### src/rtl/wc_tile_feeder.sv
// Winograd F(4,3) tile feeder: turns a serial sample stream into overlapping 6-sample tiles
// (stride 4, overlap 2), zero-padding the last tile of each row. Optional: WC_FEED_LEADPAD_EN.
`timescale 1ns/1ps
module wc_tile_feeder #(
  parameter int DW   = 10,
  parameter int TILE = 6,
  parameter int STEP = 4
) (
  input  logic                 clk,
  input  logic                 rst,
  input  logic                 s_valid,
  output logic                 s_ready,
  input  logic [DW-1:0]        s_data,
  input  logic                 s_last,
  output logic                 t_valid,
  input  logic                 t_ready,
  output logic [DW*TILE-1:0]   t_data,
  output logic                 t_last
);

  localparam int WW   = DW * TILE;
  localparam int KEEP = TILE - STEP;

  localparam logic [2:0] CNT_FULL = 3'(TILE);
  localparam logic [2:0] CNT_KEEP = 3'(KEEP);
`ifdef WC_FEED_LEADPAD_EN
  // The window is already zero at row start, so one leading zero sample is just cnt=1.
  localparam logic [2:0] CNT_START = 3'd1;
`else
  localparam logic [2:0] CNT_START = 3'd0;
`endif

  typedef enum logic [1:0] {
    FILL,
    PAD,
    HOLD
  } state_t;

  state_t          state_q, state_d;
  logic [WW-1:0]   win_q, win_d;
  logic [2:0]      cnt_q, cnt_d;
  logic            last_q, last_d;

  logic [2:0]      cnt_inc;
  logic [DW-1:0]   shift_bits;
  logic [WW-1:0]   win_shift;

  // NOTE: combinational logic uses blocking assignments with every output defaulted first,
  // so no latch is inferred; the register block below uses non-blocking assignments only.
  always_comb begin
    state_d    = state_q;
    win_d      = win_q;
    cnt_d      = cnt_q;
    last_d     = last_q;
    cnt_inc    = cnt_q + 3'd1;
    shift_bits = (state_q == FILL) ? s_data : {DW{1'b0}};
    win_shift  = {win_q[WW-DW-1:0], shift_bits};

    case (state_q)
      FILL: begin
        if (s_valid) begin
          win_d = win_shift;
          cnt_d = cnt_inc;
          if (cnt_inc == CNT_FULL) begin
            state_d = HOLD;
            last_d  = s_last;
          end else if (s_last) begin
            state_d = PAD;
          end
        end
      end
      PAD: begin
        win_d = win_shift;
        cnt_d = cnt_inc;
        if (cnt_inc == CNT_FULL) begin
          state_d = HOLD;
          last_d  = 1'b1;
        end
      end
      HOLD: begin
        if (t_ready) begin
          state_d = FILL;
          last_d  = 1'b0;
          if (last_q) begin
            win_d = '0;
            cnt_d = CNT_START;
          end else begin
            // The two newest samples stay in the low slots; four more shifts make them x0,x1.
            win_d = {{(WW - KEEP*DW){1'b0}}, win_q[KEEP*DW-1:0]};
            cnt_d = CNT_KEEP;
          end
        end
      end
      default: state_d = FILL;
    endcase
  end

  always_ff @(posedge clk or posedge rst) begin
    if (rst) begin
      state_q <= FILL;
      win_q   <= '0;
      cnt_q   <= CNT_START;
      last_q  <= 1'b0;
    end else begin
      state_q <= state_d;
      win_q   <= win_d;
      cnt_q   <= cnt_d;
      last_q  <= last_d;
    end
  end

  assign s_ready = (state_q == FILL);
  assign t_valid = (state_q == HOLD);
  assign t_data  = win_q;
  assign t_last  = last_q;

endmodule

### config.mk
export PLATFORM = asap7
export DESIGN_NAME = wc_tile_feeder
export DESIGN_NICKNAME = d
export VERILOG_FILES = /design/src/rtl/wc_tile_feeder.sv
export SDC_FILE = /design/constraint.sdc
export NUM_CORES = 1
export LEC_CHECK = 0
export ABC_CLOCK_PERIOD_IN_PS = 230
export BUFFER_PORTS_ARGS = -buffer_cell BUFx2_ASAP7_75t_R
export CAP_MARGIN = 20
export CORE_MARGIN = 1.5
export CORE_UTILIZATION = 43
export CORNER = TC
export CTS_CLUSTER_SIZE = 20
export DETAILED_ROUTE_END_ITERATION = 16
export PLACE_DENSITY = 0.73
export RECOVER_POWER = 25
export SYNTH_ARGS = -nofsm -noshare
export SYNTH_HDL_FRONTEND = slang
export SYNTH_SLANG_ARGS = --single-unit
### constraint.sdc
# times in ps, capacitances in fF
create_clock -name clk -period 230 [get_ports clk]
set_clock_uncertainty 20 [all_clocks]
set_input_delay 23 -clock clk [delete_from_list [all_inputs] [get_ports clk]]
set_output_delay 23 -clock clk [all_outputs]
set_load 2 [all_outputs]
# Word-level counts from Yosys, hierarchy flattened

Cells that the tools add are included.

Flip-flop bits (word level): 66
Latch bits: 0
RAM bits: 0
Bits in read-only memories: 0
Input port bits: 15
Output and inout port bits: 63
Logic and storage cells: 41
Memories kept: 0

$add $sub $neg: 1
Multiply operators: 0
Divide/modulo/power cells: 0
Order comparisons: 0
Eq/ne operators: 9
Shifts and indexed selects: 0
Mux-type cells: 20
Bitwise logic cells: 0
Reductions and logical operators: 6

Operators with widths:

| cell                | count |
|---|---|
| $pmux 60 s3         | 1 |
| $mux 60             | 2 |
| $mux 20             | 1 |
| $mux 2              | 6 |
| $mux 10             | 1 |
| $pmux 3 s3          | 1 |
| $reduce_and 4->1    | 2 |
| $mux 3              | 2 |
| $ne 2x1->1 const B  | 3 |
| $pmux 2 s3          | 1 |
| $reduce_and 5->1    | 1 |
| $mux 1              | 4 |
| $ne 2x2->1 const B  | 2 |
| $add 3x1->3 const B | 1 |
| $eq 3x3->1 const B  | 1 |
| $ne 3x1->1 const B  | 1 |
| $pmux 1 s3          | 1 |
| $reduce_and 3->1    | 1 |
| $reduce_bool 3->1   | 1 |
| $eq 2x1->1 const B  | 1 |
| $eq 2x2->1 const B  | 1 |
| $logic_not 2->1     | 1 |

# Depth between registers and ports, before layout

Gate-level depths: netlist (run 1).

Depth in word-level cells: 5
Depth in mapped cells: 6
Depth with buffers taken out: 4

# Worst setup path before layout (run 1)

OpenSTA, ideal clock, no wires.

Path kind: register -> register
Start point: reg state_q[1]
End point: reg win_q[30], in the netlist t_data[30]
Arrival: 195.1 ps
Data required time: 182.0 ps
Slack: -13.0 ps
Cell stages (with the launch flop): 7
Buffers on the path: 2
Period minus slack after synthesis: 243.0 ps
Cell sequence: DFFASRHQNx1 BUFx6f INVx1 AND2x2 BUFx2 OR3x1 OAI21x1

Longest elaborated chain between the ends: 3

RTL lines:

| what                                                      | RTL line | text |
|---|---|---|
| from (decl)                                               | 39       | `state_t state_q, state_d;` |
| from (signal assigned)                                    | 105      | `state_q <= state_d;` |
| $eq 2x2->1, or another cell as far along                  | 59       | `case (state_q)` |
| $ne 2x1->1 (no source line), or another cell as far along | n/a      |  |
| $reduce_and 3->1 (no source line)                         | n/a      |  |
| to (signal assigned)                                      | 106      | `win_q <= win_d;` |
| to (decl)                                                 | 40       | `logic [WW-1:0] win_q, win_d;` |

Parallel ways exist; a longest one is shown, timed or not.
A chain may end at the register's enable or synchronous reset.

# Final worst setup path (run 1)

Start point: reg state_q[1]
End point: reg cnt_q[2]

Longest elaborated chain between the ends: 3

RTL lines:

| what                                                      | RTL line | text |
|---|---|---|
| $eq 2x2->1, or another cell as far along                  | 59       |  |
| $ne 2x1->1 (no source line), or another cell as far along | n/a      |  |
| $reduce_and 3->1 (no source line)                         | n/a      |  |
| to (signal assigned)                                      | 107      | `cnt_q <= cnt_d;` |
| to (decl)                                                 | 41       | `logic [2:0] cnt_q, cnt_d;` |

Parallel ways exist; a longest one is shown, timed or not.

==> results of run 1 <==
## cells in the mapped netlist (all sizes together)
master | instances | area [µm²]
OA211 | 1 | 0.1166
BUF | 21 | 1.910
AO32 | 1 | 0.1166
NAND2 | 2 | 0.1750
AND4 | 10 | 1.021
OR2 | 1 | 0.08748
AND2 | 4 | 0.3499
OA31 | 1 | 0.2187
AO21 | 17 | 1.502
AO22 | 10 | 1.458
TIEHI | 1 | 0.04374
NOR2 | 3 | 0.2624
INV | 68 | 2.989
OR4 | 1 | 0.1021
OR3 | 41 | 3.587
DFFASRHQN | 66 | 25.02
AND3 | 2 | 0.1750
OAI21 | 43 | 5.016
OA21 | 2 | 0.2041
## state kept, by name, summed over array words and instances (netlist names)
| name | flops |
|---|---|
| cnt_q | 3 |
| state_q | 2 |
| t_data | 60 |
| t_last | 1 |
## final timing paths
check | from | to | slack, ps
min | s_valid | t_last | 6
max | state_q[1] | cnt_q[2] | -41
min in group asynchronous | rst | t_data[48] | 13
min reg2reg | t_data[57] | t_data[57] | 34
max in group asynchronous | rst | cnt_q[0] | 73
max reg2reg | state_q[1] | cnt_q[2] | -41
## power by group through the flow
stage	Clock [mW]	Combinational (mW)	Sequential, mW
after floorplan	0	0.636	0.603
after global placement	0	0.801	0.620
after detailed placement	0	0.813	0.624
after CTS	0.214	0.901	0.609
after global routing	0.224	1.02	0.611
final	0.214	0.970	0.599
## through the flow
stage / area, µm² / worst slack [ps] / setup TNS (ps) / utilization (%)
6_report: 62.72 / -41.39 / -2446 / 62.18
5_1_grt: 62.72 / -48.30 / -2845 / 62.18
4_1_cts: 60.65 / -39.99 / -2275 / 60.12
3_5_place_dp: 54.68 / -25.30 / -1264 / 54.20
3_3_place_gp: 54.68 / -20.22 / -968.6 / 54.20
2_1_floorplan: 47.71 / -5.729 / -178.7 / -
## cell families after synthesis
kind of cell	after synthesis	share of synthesized area, %
DFF	66	56.41
buffers and inverters	89	11.05
other	1	0.09862
and+or+nand+nor	64	12.98
AOI/OAI and AO/OA	75	19.46
## placed cells by master, fill, tap and decap left out, types with 3 or more instances in the layout
cell	count
INVx1	65
NOR2x1	3
BUFx3	33
AND2x4	3
INVx2	3
OR3x1	41
AND4x1	10
BUFx2	124
AO21x1	16
DFFASRHQNx1	66
OAI21x1	43
BUFx6f	10
AO22x2	10
TIEHIx1	66
## critical path, delay by kind of cell, from the launching register on
family                 cells  cell delay (ps)
AOI/OAI and AO/OA          4               90
buffers and inverters      3               74
DFF                        1               71
## cell type report
cell class	count	share of cell area, %
sequential	66	39.89
multi-input combinational	141	23.78
timing repair buffer	160	21.13
inverter	68	4.812
tie	66	4.603
tap	74	3.440
clock buffer	11	1.650
clock inverter	5	0.6973
## repair_timing
action                                  4_1_cts  5_1_grt
pin swaps                                     3        4
endpoints found under the setup margin       66       81
cloned                                        1        1
resized for setup                            18        4
endpoints found under the hold margin        79        1
hold buffers                                 40        1
setup buffers                                 8       21
## metal layers
metal | track usage (%) | up-vias | part of all wire [%]
M7 | 0 | - | 0
M5 | 2.337 | 0 | 3.3
M1 | - | 1322 | -
M3 | 13.42 | 257 | 48
M6 | 0 | 0 | 0
M2 | 15.71 | 1840 | 38
M4 | 2.814 | 47 | 11
==> metrics.md, run 1 <==
| Metric | Value |
|---|---|
| Outcome | `finished with violations` |
| Failing checks | `setup timing` |
| Fin nets | `527` |
| Post-route clock period utilization | `118.0%` |
| Int Pwr | `1.049 mW` |
| Slew Viols, Final | `0` |
| Area of the multi-input gates | `14.92 µm²` |
| Area added between synthesis and finish | `41.42%` |
| CP startpoint kind | `flip-flop` |
| Max Freq | `3685 MHz` |
| Clk network pwr share | `12.0%` |
| Port buffer count | `77` |
| Tightest Pin Transition | `243.9 ps` |
| Vias in the first global route | `3215` |
| Number of antenna diodes | `0` |
| Synth Register Bits | `66` |
| Post-synthesis cell area | `44.35 µm²` |
| DIE WIDTH | `13.16 µm` |
| Layout cell share with drive strength beyond 1 | `38.88%` |
| Reg clk slew, reported paths | `36 ps` |
| Core area | `100.9 µm²` |
| Rel. slew slack | `23.79%` |
| Max_cap viols | `0` |
| H-Tree Depth | `3` |
| Storage cell area | `25.02 µm²` |
| Filler cell count | `519` |
| CTS max path bufs | `2` |
| Detailed Place HPWL | `662.6 µm` |
| Register area share after synthesis | `56.41%` |
| Skew-Pair Late Insertion Delay | `64 ps` |
| GPL Wtd Cong | `0.5274` |
| Cell variety after synth | `24` |
| Mean Syn Cell Area | `0.1503 µm²` |
| Crit Path Class | `reg2reg` |
| Maximum vdd drop | `12.03 mV` |
| Final min period | `271.4 ps` |
| Final-report hold violation count | `0` |
| Slowest Stage Delay on Critical Path | `71 ps` |
| M2 wire length | `376 µm` |
| Post-Syn Instances | `295` |
| Die area | `173.1 µm²` |
| Ports | `78` |
| Worst EP required | `258 ps` |
| Vias | `3466` |
| Leak | `47.39 nW` |
| Worst setup margin | `-41.39 ps` |
| Hold Crit Class | `in2reg` |
| Part of the power in registers | `33.6%` |
| 1st-iter DRT viols | `80` |
| Cts bufs inserted | `9` |
| Finish-stage setup viols | `66` |
| R2R depth | `7` |
| Initial Util | `43.97%` |
| Pin count of the biggest net entering global routing | `55` |
| Row count | `37` |
| Power per cell area | `28430 mW/mm²` |
| Wire length per cell | `1.684 µm` |
| M3 WL post-DR | `476 µm` |
| Critical-path maximum fanout | `5` |
| Post-route ant nets | `0` |
| Critical Path AT | `299 ps` |
| First-pass GRT wire length | `1613 µm` |
| Unrepaired setup endpoints after global routing | `true` |
| CTS tree | `done` |
| Logic gate share of total power | `54.4%` |
| DRC | `0` |
| CP Capture Type | `flip-flop` |
| Total routed wirelength | `995 µm` |
| CP max-delay cell | `DFFASRHQNx1` |
| Placed Cells | `503` |
| Vias/cell | `5.865` |
| Layout Cells excl Fill | `591` |
| Die height | `13.16 µm` |
| Worst Hold Path Cells | `5` |
| 1st-pass router iterations | `4` |
| Final Power | `1.783 mW` |
| Global route overflow | `0` |
| CTS root buf | `BUFx2` |
| Clk sinks | `66` |
| P_sw | `733.8 µW` |
| Yosys warning total | `1` |
| M4 Routed Length | `109 µm` |
| GRT Resource Usage Total | `6.980%` |
| Hold slack | `5.793 ps` |
| Worst path cell trace | `BUFx3 -> BUFx6f -> AO21x1 -> OA31x2 -> BUFx3 -> OAI21x1 -> AO21x1` |
| Switching share of power | `41.15%` |
Note: power is estimated with default switching activity, not from simulation.
==> inputs of run 2 (changes only) <==
--- a/config.mk
+++ b/config.mk
@@ -11,6 +11,7 @@
 export CORE_MARGIN = 1.5
 export CORE_UTILIZATION = 43
 export CORNER = TC
+export CTS_BUF_LIST = BUFx4_ASAP7_75t_R
 export CTS_CLUSTER_SIZE = 20
 export DETAILED_ROUTE_END_ITERATION = 16
 export PLACE_DENSITY = 0.73
==> metrics.md, run 2 (synthesis gave the netlist of run 1 again) <==
| Metric | Value |
|---|---|
| Critical Path Source | `state_q[1]` |
| Port buffer count | `77` |
| Fin area | `61.05 µm²` |
| Worst EP required | `253 ps` |
| Final min period | `265.4 ps` |
| Maximum vdd drop | `10.41 mV` |
| Most frequent cells in the layout | `BUFx2, INVx1, DFFASRHQNx1, TIEHIx1, OAI21x1` |
| Core area | `100.9 µm²` |
| 1st-pass router iterations | `4` |
| Reg clk slew, reported paths | `23 ps` |
| Layout cell share with drive strength beyond 1 | `36.35%` |
| Placed Cells | `503` |
| Ports | `78` |
| Post-route clock period utilization | `115.4%` |
| Critical Path AT | `288 ps` |
| Tightest Pin Transition | `241.9 ps` |
| Final Util | `60.51%` |
| Outcome | `finished with violations` |
| Worst setup margin | `-35.39 ps` |
| Hold slack | `1.267 ps` |
| Critical-path maximum fanout | `17` |
| Area added between synthesis and finish | `37.64%` |
| Vias/cell | `5.991` |
| Area of the multi-input gates | `15.02 µm²` |
| Post-DP Area | `54.68 µm²` |
| Fin Setup TNS | `-1940 ps` |
| First-pass GRT wire length | `1630 µm` |
| Hold Crit Class | `in2reg` |
| Hold path start | `s_last` |
| Filler cell count | `539` |
| Finish-stage setup viols | `67` |
| Post-route ant nets | `0` |
| Layout Cells excl Fill | `572` |
| Die height | `13.16 µm` |
| GRT Resource Usage Total | `7.100%` |
| CP startpoint kind | `flip-flop` |
| Unrepaired setup endpoints after global routing | `true` |
| Failing checks | `setup timing` |
| Clk sinks | `66` |
| CTS max path bufs | `2` |
| Leak | `44.83 nW` |
| Commonest non-fill, non-tap cell in the layout | `BUFx2` |
| Vias in the first global route | `3190` |
| Pin count of the biggest net entering global routing | `55` |
| Number of antenna diodes | `0` |
| H-Tree Depth | `3` |
| DIE WIDTH | `13.16 µm` |
| Total routed wirelength | `1025 µm` |
| CTS root buf | `BUFx4` |
| Cts bufs inserted | `9` |
| DRC | `0` |
| Initial Util | `43.97%` |
| CTS tree | `done` |
| Skew-Pair Late Insertion Delay | `62 ps` |
| Rel. slew slack | `24.39%` |
| Power per cell area | `28820 mW/mm²` |
| FF-to-FF Start | `state_q[1]` |
| Slew Viols, Final | `0` |
| Vias | `3427` |
| CP Capture Type | `flip-flop` |
| Row count | `37` |
| Max reg flops | `60` |
| Max Freq | `3768 MHz` |
| 1st-iter DRT viols | `70` |
| Detailed Place HPWL | `662.6 µm` |
| Die area | `173.1 µm²` |
| Fin nets | `508` |
| GPL Wtd Cong | `0.5274` |
| Wire length per cell | `1.792 µm` |
| Max_cap viols | `0` |
| Global route overflow | `0` |
| Crit Path Class | `reg2reg` |
| Storage cell area | `25.02 µm²` |
| Final-report hold violation count | `0` |
## run 2: timing repair
| action | in CTS | in global routing |
|---|---|---|
| endpoints found under the setup margin | 65 | 68 |
| pin swaps | 2 | 2 |
| cloned | 3 | 3 |
| hold buffers | 30 | 0 |
| setup buffers | 8 | 9 |
| resized for setup | 17 | 5 |
| endpoints found under the hold margin | 25 | 0 |
## run 2: where the power goes
part           internal (mW)  switching (mW)
sequential             0.495           0.115
combinational          0.447           0.487
clock                 0.0832           0.132
total                   1.02           0.735
## run 2: worst max-delay path, cell delays in order (launching register included)
cell	delay, ps
DFFASRHQNx1	66
BUFx3	28
BUFx6f	19
AO21x1	22
OA31x2	38
BUFx6f	32
OAI21x1	16
## run 2: cell type report
class / count / share of cell area (%)
timing repair buffer: 140 / 18.77
tap: 74 / 3.535
clock inverter: 7 / 0.9076
multi-input combinational: 142 / 24.60
clock buffer: 9 / 1.505
tie: 66 / 4.729
sequential: 66 / 40.98
inverter: 68 / 4.968
## run 2: metal layers
layer	global-route usage, %	up-vias	wire length (µm)
M1	-	1286	-
M2	15.72	1851	365
M3	14.04	250	504
M4	3.062	40	126
M5	1.944	0	28
M6	0	0	0
M7	0	-	0
## run 2: worst paths after layout
path                              endpoint  cells after the start  slack [ps]
worst max-delay path            t_data[41]                      6         -35
worst min-delay path                t_last                      4           1
worst max register to register  t_data[41]                      6         -35
worst min register to register  t_data[50]                      1          35
max in group asynchronous        t_data[9]                      6          74
min in group asynchronous       t_data[48]                      6          16
## run 2: stage by stage
stage               worst slack [ps]  power (mW)
floorplan                     -5.729       1.239
finish                        -35.39       1.759
global placement              -20.22       1.421
CTS                           -33.47       1.722
global route                  -40.48       1.833
detailed placement            -25.30       1.437
==> inputs of run 3 (changes only) <==
--- a/config.mk
+++ b/config.mk
@@ -5,6 +5,7 @@
 export SDC_FILE = /design/constraint.sdc
 export NUM_CORES = 1
 export LEC_CHECK = 0
+export ABC_AREA = 1
 export ABC_CLOCK_PERIOD_IN_PS = 230
 export BUFFER_PORTS_ARGS = -buffer_cell BUFx2_ASAP7_75t_R
 export CAP_MARGIN = 20
@@ -14,7 +15,7 @@
 export CTS_BUF_LIST = BUFx4_ASAP7_75t_R
 export CTS_CLUSTER_SIZE = 20
 export DETAILED_ROUTE_END_ITERATION = 16
-export PLACE_DENSITY = 0.73
+export PLACE_DENSITY = 0.72
 export RECOVER_POWER = 25
 export SYNTH_ARGS = -nofsm -noshare
 export SYNTH_HDL_FRONTEND = slang
==> metrics.md, run 3 <==
| Metric | Value |
|---|---|
| Layout cell share with drive strength beyond 1 | `33.27%` |
| Pin count of the biggest net entering global routing | `59` |
| Ys async rst share | `100.0%` |
| Post-synthesis cell area | `51.10 µm²` |
| Vias in the first global route | `3397` |
| Unrepaired setup endpoints after global routing | `true` |
| Worst setup margin | `-45.06 ps` |
| Simple-gate share of the synthesized area | `22.48%` |
| CP max-delay cell | `DFFASRHQNx1` |
| GRT Resource Usage Total | `6.595%` |
| 1st-iter DRT viols | `39` |
| Hold Crit Class | `in2reg` |
| Post-route ant nets | `0` |
| CP Depth | `8` |
| Prevailing post-synth register cell | `DFFASRHQNx1` |
| Cell variety after synth | `27` |
| Core area | `114.3 µm²` |
| Critical path buffers and inverters | `4` |
| Max reg flops | `60` |
| Critical-path maximum fanout | `21` |
| Clk network pwr share | `10.2%` |
| Synth cell count leaders | `NAND2x1, INVx1, DFFASRHQNx1` |
| Skew-Pair Late Insertion Delay | `61 ps` |
| Slowest Stage Delay on Critical Path | `62 ps` |
| Fin Setup TNS | `-2428 ps` |
| H-Tree Depth | `3` |
| Compound-Gate Fraction of Synth Area | `16.60%` |
| Ports | `78` |
| Total routed wirelength | `1016 µm` |
| Max Freq | `3636 MHz` |
| First-pass GRT wire length | `1663 µm` |
| Part of the power in registers | `29.3%` |
| Die area | `193.2 µm²` |
| CTS tree | `done` |
| Global route overflow | `0` |
| Adder-Cell Fraction of Synth Area | `0%` |
| 1st-pass router iterations | `4` |
| Outcome | `finished with violations` |
| Int Pwr | `1.111 mW` |
| Filler cell count | `616` |
| GPL Wtd Cong | `0.5111` |
| Finish-stage setup viols | `68` |
| CTS root buf | `BUFx4` |
| Clk sinks | `66` |
| Register area share after synthesis | `48.96%` |
| Logic gate share of total power | `60.5%` |
| XOR/XNOR Fraction of Synth Area | `0.3138%` |
| Worst EP required | `252 ps` |
| Max_cap viols | `0` |
| Final min period | `275.1 ps` |
| Rel. slew slack | `15.65%` |
| CP top delay family | `buffers and inverters` |
| Cts bufs inserted | `9` |
| Fin nets | `570` |
| Maximum vdd drop | `13.39 mV` |
| Vias/cell | `5.554` |
| Commonest non-fill, non-tap cell in the layout | `BUFx2` |
| Die height | `13.90 µm` |
| Storage cell area | `25.02 µm²` |
| Most frequent cells in the layout | `BUFx2, NAND2x1, INVx1, DFFASRHQNx1, TIEHIx1` |
| Hold slack | `12.03 ps` |
| Switching share of power | `45.67%` |
| Area added between synthesis and finish | `35.92%` |
| Mean Syn Cell Area | `0.1456 µm²` |
| Detailed Place HPWL | `738.9 µm` |
| R2R depth | `8` |
| Top cell type's share of synthesized area | `48.96%` |
| Wire length per cell | `1.595 µm` |
| Leak | `51.23 nW` |
| Synth area leader | `DFFASRHQNx1` |
| Top-count cell post-synth | `NAND2x1` |
| Power per cell area | `29450 mW/mm²` |
| Crit Path Class | `reg2reg` |
| P_sw | `934.3 µW` |
| Vias | `3538` |
| CP startpoint kind | `flip-flop` |
| Worst path cell trace | `BUFx6f -> BUFx6f -> NOR2x2 -> INVx2 -> NAND3x2 -> BUFx12f -> NAND2x1 -> OAI21x1` |
| DIE WIDTH | `13.90 µm` |
| Final-report hold violation count | `0` |
| Yosys warning total | `1` |
| Area contributors post-synth | `DFFASRHQNx1, OAI21x1, NAND2x1, INVx1, NAND3x1` |
| Post-route clock period utilization | `119.6%` |
| Port buffer count | `77` |
| Slew Viols, Final | `0` |
| Failing checks | `setup timing` |
| Number of antenna diodes | `0` |
| Pre-CTS setup slack | `-31.93 ps` |
| Synth Register Bits | `66` |
| Row count | `39` |
| Worst Hold Path Cells | `6` |
| Most frequent cell on the critical path | `BUFx6f` |
| Tightest Pin Transition | `269.9 ps` |
| Post-Syn Instances | `351` |
| CTS max path bufs | `2` |
| Largest family of logic cells by synthesized area | `simple AND/OR/NAND/NOR gates` |
| Initial Util | `44.71%` |
| Area of the multi-input gates | `21.05 µm²` |
| Critical Path AT | `297 ps` |
| CP Capture Type | `flip-flop` |
| Reg clk slew, reported paths | `22 ps` |
| DRC | `0` |
run 3: cell families (layout without fill, tap and decap cells):
| logic type | count (synthesis) | count (layout) |
|---|---|---|
| other | 1 | 66 |
| xor gates and xnor gates | 1 | 1 |
| and+or+nand+nor | 116 | 116 |
| buffers and inverters | 95 | 238 |
| DFF | 66 | 66 |
| AOI/OAI and AO/OA | 72 | 72 |
run 3: power groups by stage:
stage	sequential (mW)	clock [mW]	combinational, mW
after CTS	0.600	0.212	1.21
after detailed placement	0.610	0	1.09
after global routing	0.611	0.223	1.31
after floorplan	0.601	0	0.840
final	0.600	0.208	1.24
after global placement	0.606	0	1.08
run 3: worst min-delay path, delay by kind of cell:
kind / cells / cell delay (ps)
AO/OA/AOI/OAI: 1 / 7
AND/OR/NAND/NOR: 1 / 15
buffers and inverters: 4 / 64
run 3: path summary, 6_finish.rpt:
kind	startpoint	end	slack, ps
setup reg to reg	state_q[0]	t_data[33]	-45
hold / removal	t_ready	state_q[1]	12
hold reg to reg	t_data[11]	t_data[21]	32
setup / recovery	state_q[0]	t_data[33]	-45
max in group asynchronous	rst	t_data[45]	61
min in group asynchronous	rst	t_data[37]	15
run 3: per-layer routing:
layer | wire [µm] | vias to the layer above | track usage (%) | part of all wire, %
M1 | - | 1397 | - | -
M2 | 389 | 1935 | 14.76 | 38
M3 | 506 | 166 | 13.13 | 50
M4 | 94 | 40 | 2.703 | 9.3
M5 | 26 | 0 | 1.711 | 2.6
M6 | 0 | 0 | 0 | 0
M7 | 0 | - | 0 | 0
run 3: repair_timing:
| action | in CTS | in global routing |
|---|---|---|
| endpoints found under the hold margin | 79 | 0 |
| gates resized for setup | 27 | 17 |
| endpoints found under the setup margin | 68 | 70 |
| hold buffers | 27 | 0 |
| setup buffers | 7 | 3 |
| pin swaps | 1 | 4 |
| cloned | 1 | 2 |
run 3: through the flow:
step | cell area (µm²) | total power [mW] | instances | util (%)
after CTS | 68.60 | 2.021 | 633 | 60.02
after floorplan | 54.15 | 1.440 | 416 | -
after global routing | 69.46 | 2.142 | 637 | 60.77
final | 69.46 | 2.046 | 637 | 60.77
after global placement | 62.84 | 1.688 | 583 | 54.98
after detailed placement | 62.84 | 1.700 | 583 | 54.98
run 3: cell type report:
cell class | count | area share [%]
Tie cell | 66 | 4.156
Clock inverter | 4 | 0.3778
Inverter | 76 | 5.101
Timing Repair Buffer | 147 | 19.14
Clock buffer | 11 | 1.616
Multi-Input combinational cell | 189 | 30.31
Sequential cell | 66 | 36.02
Tap cell | 78 | 3.275
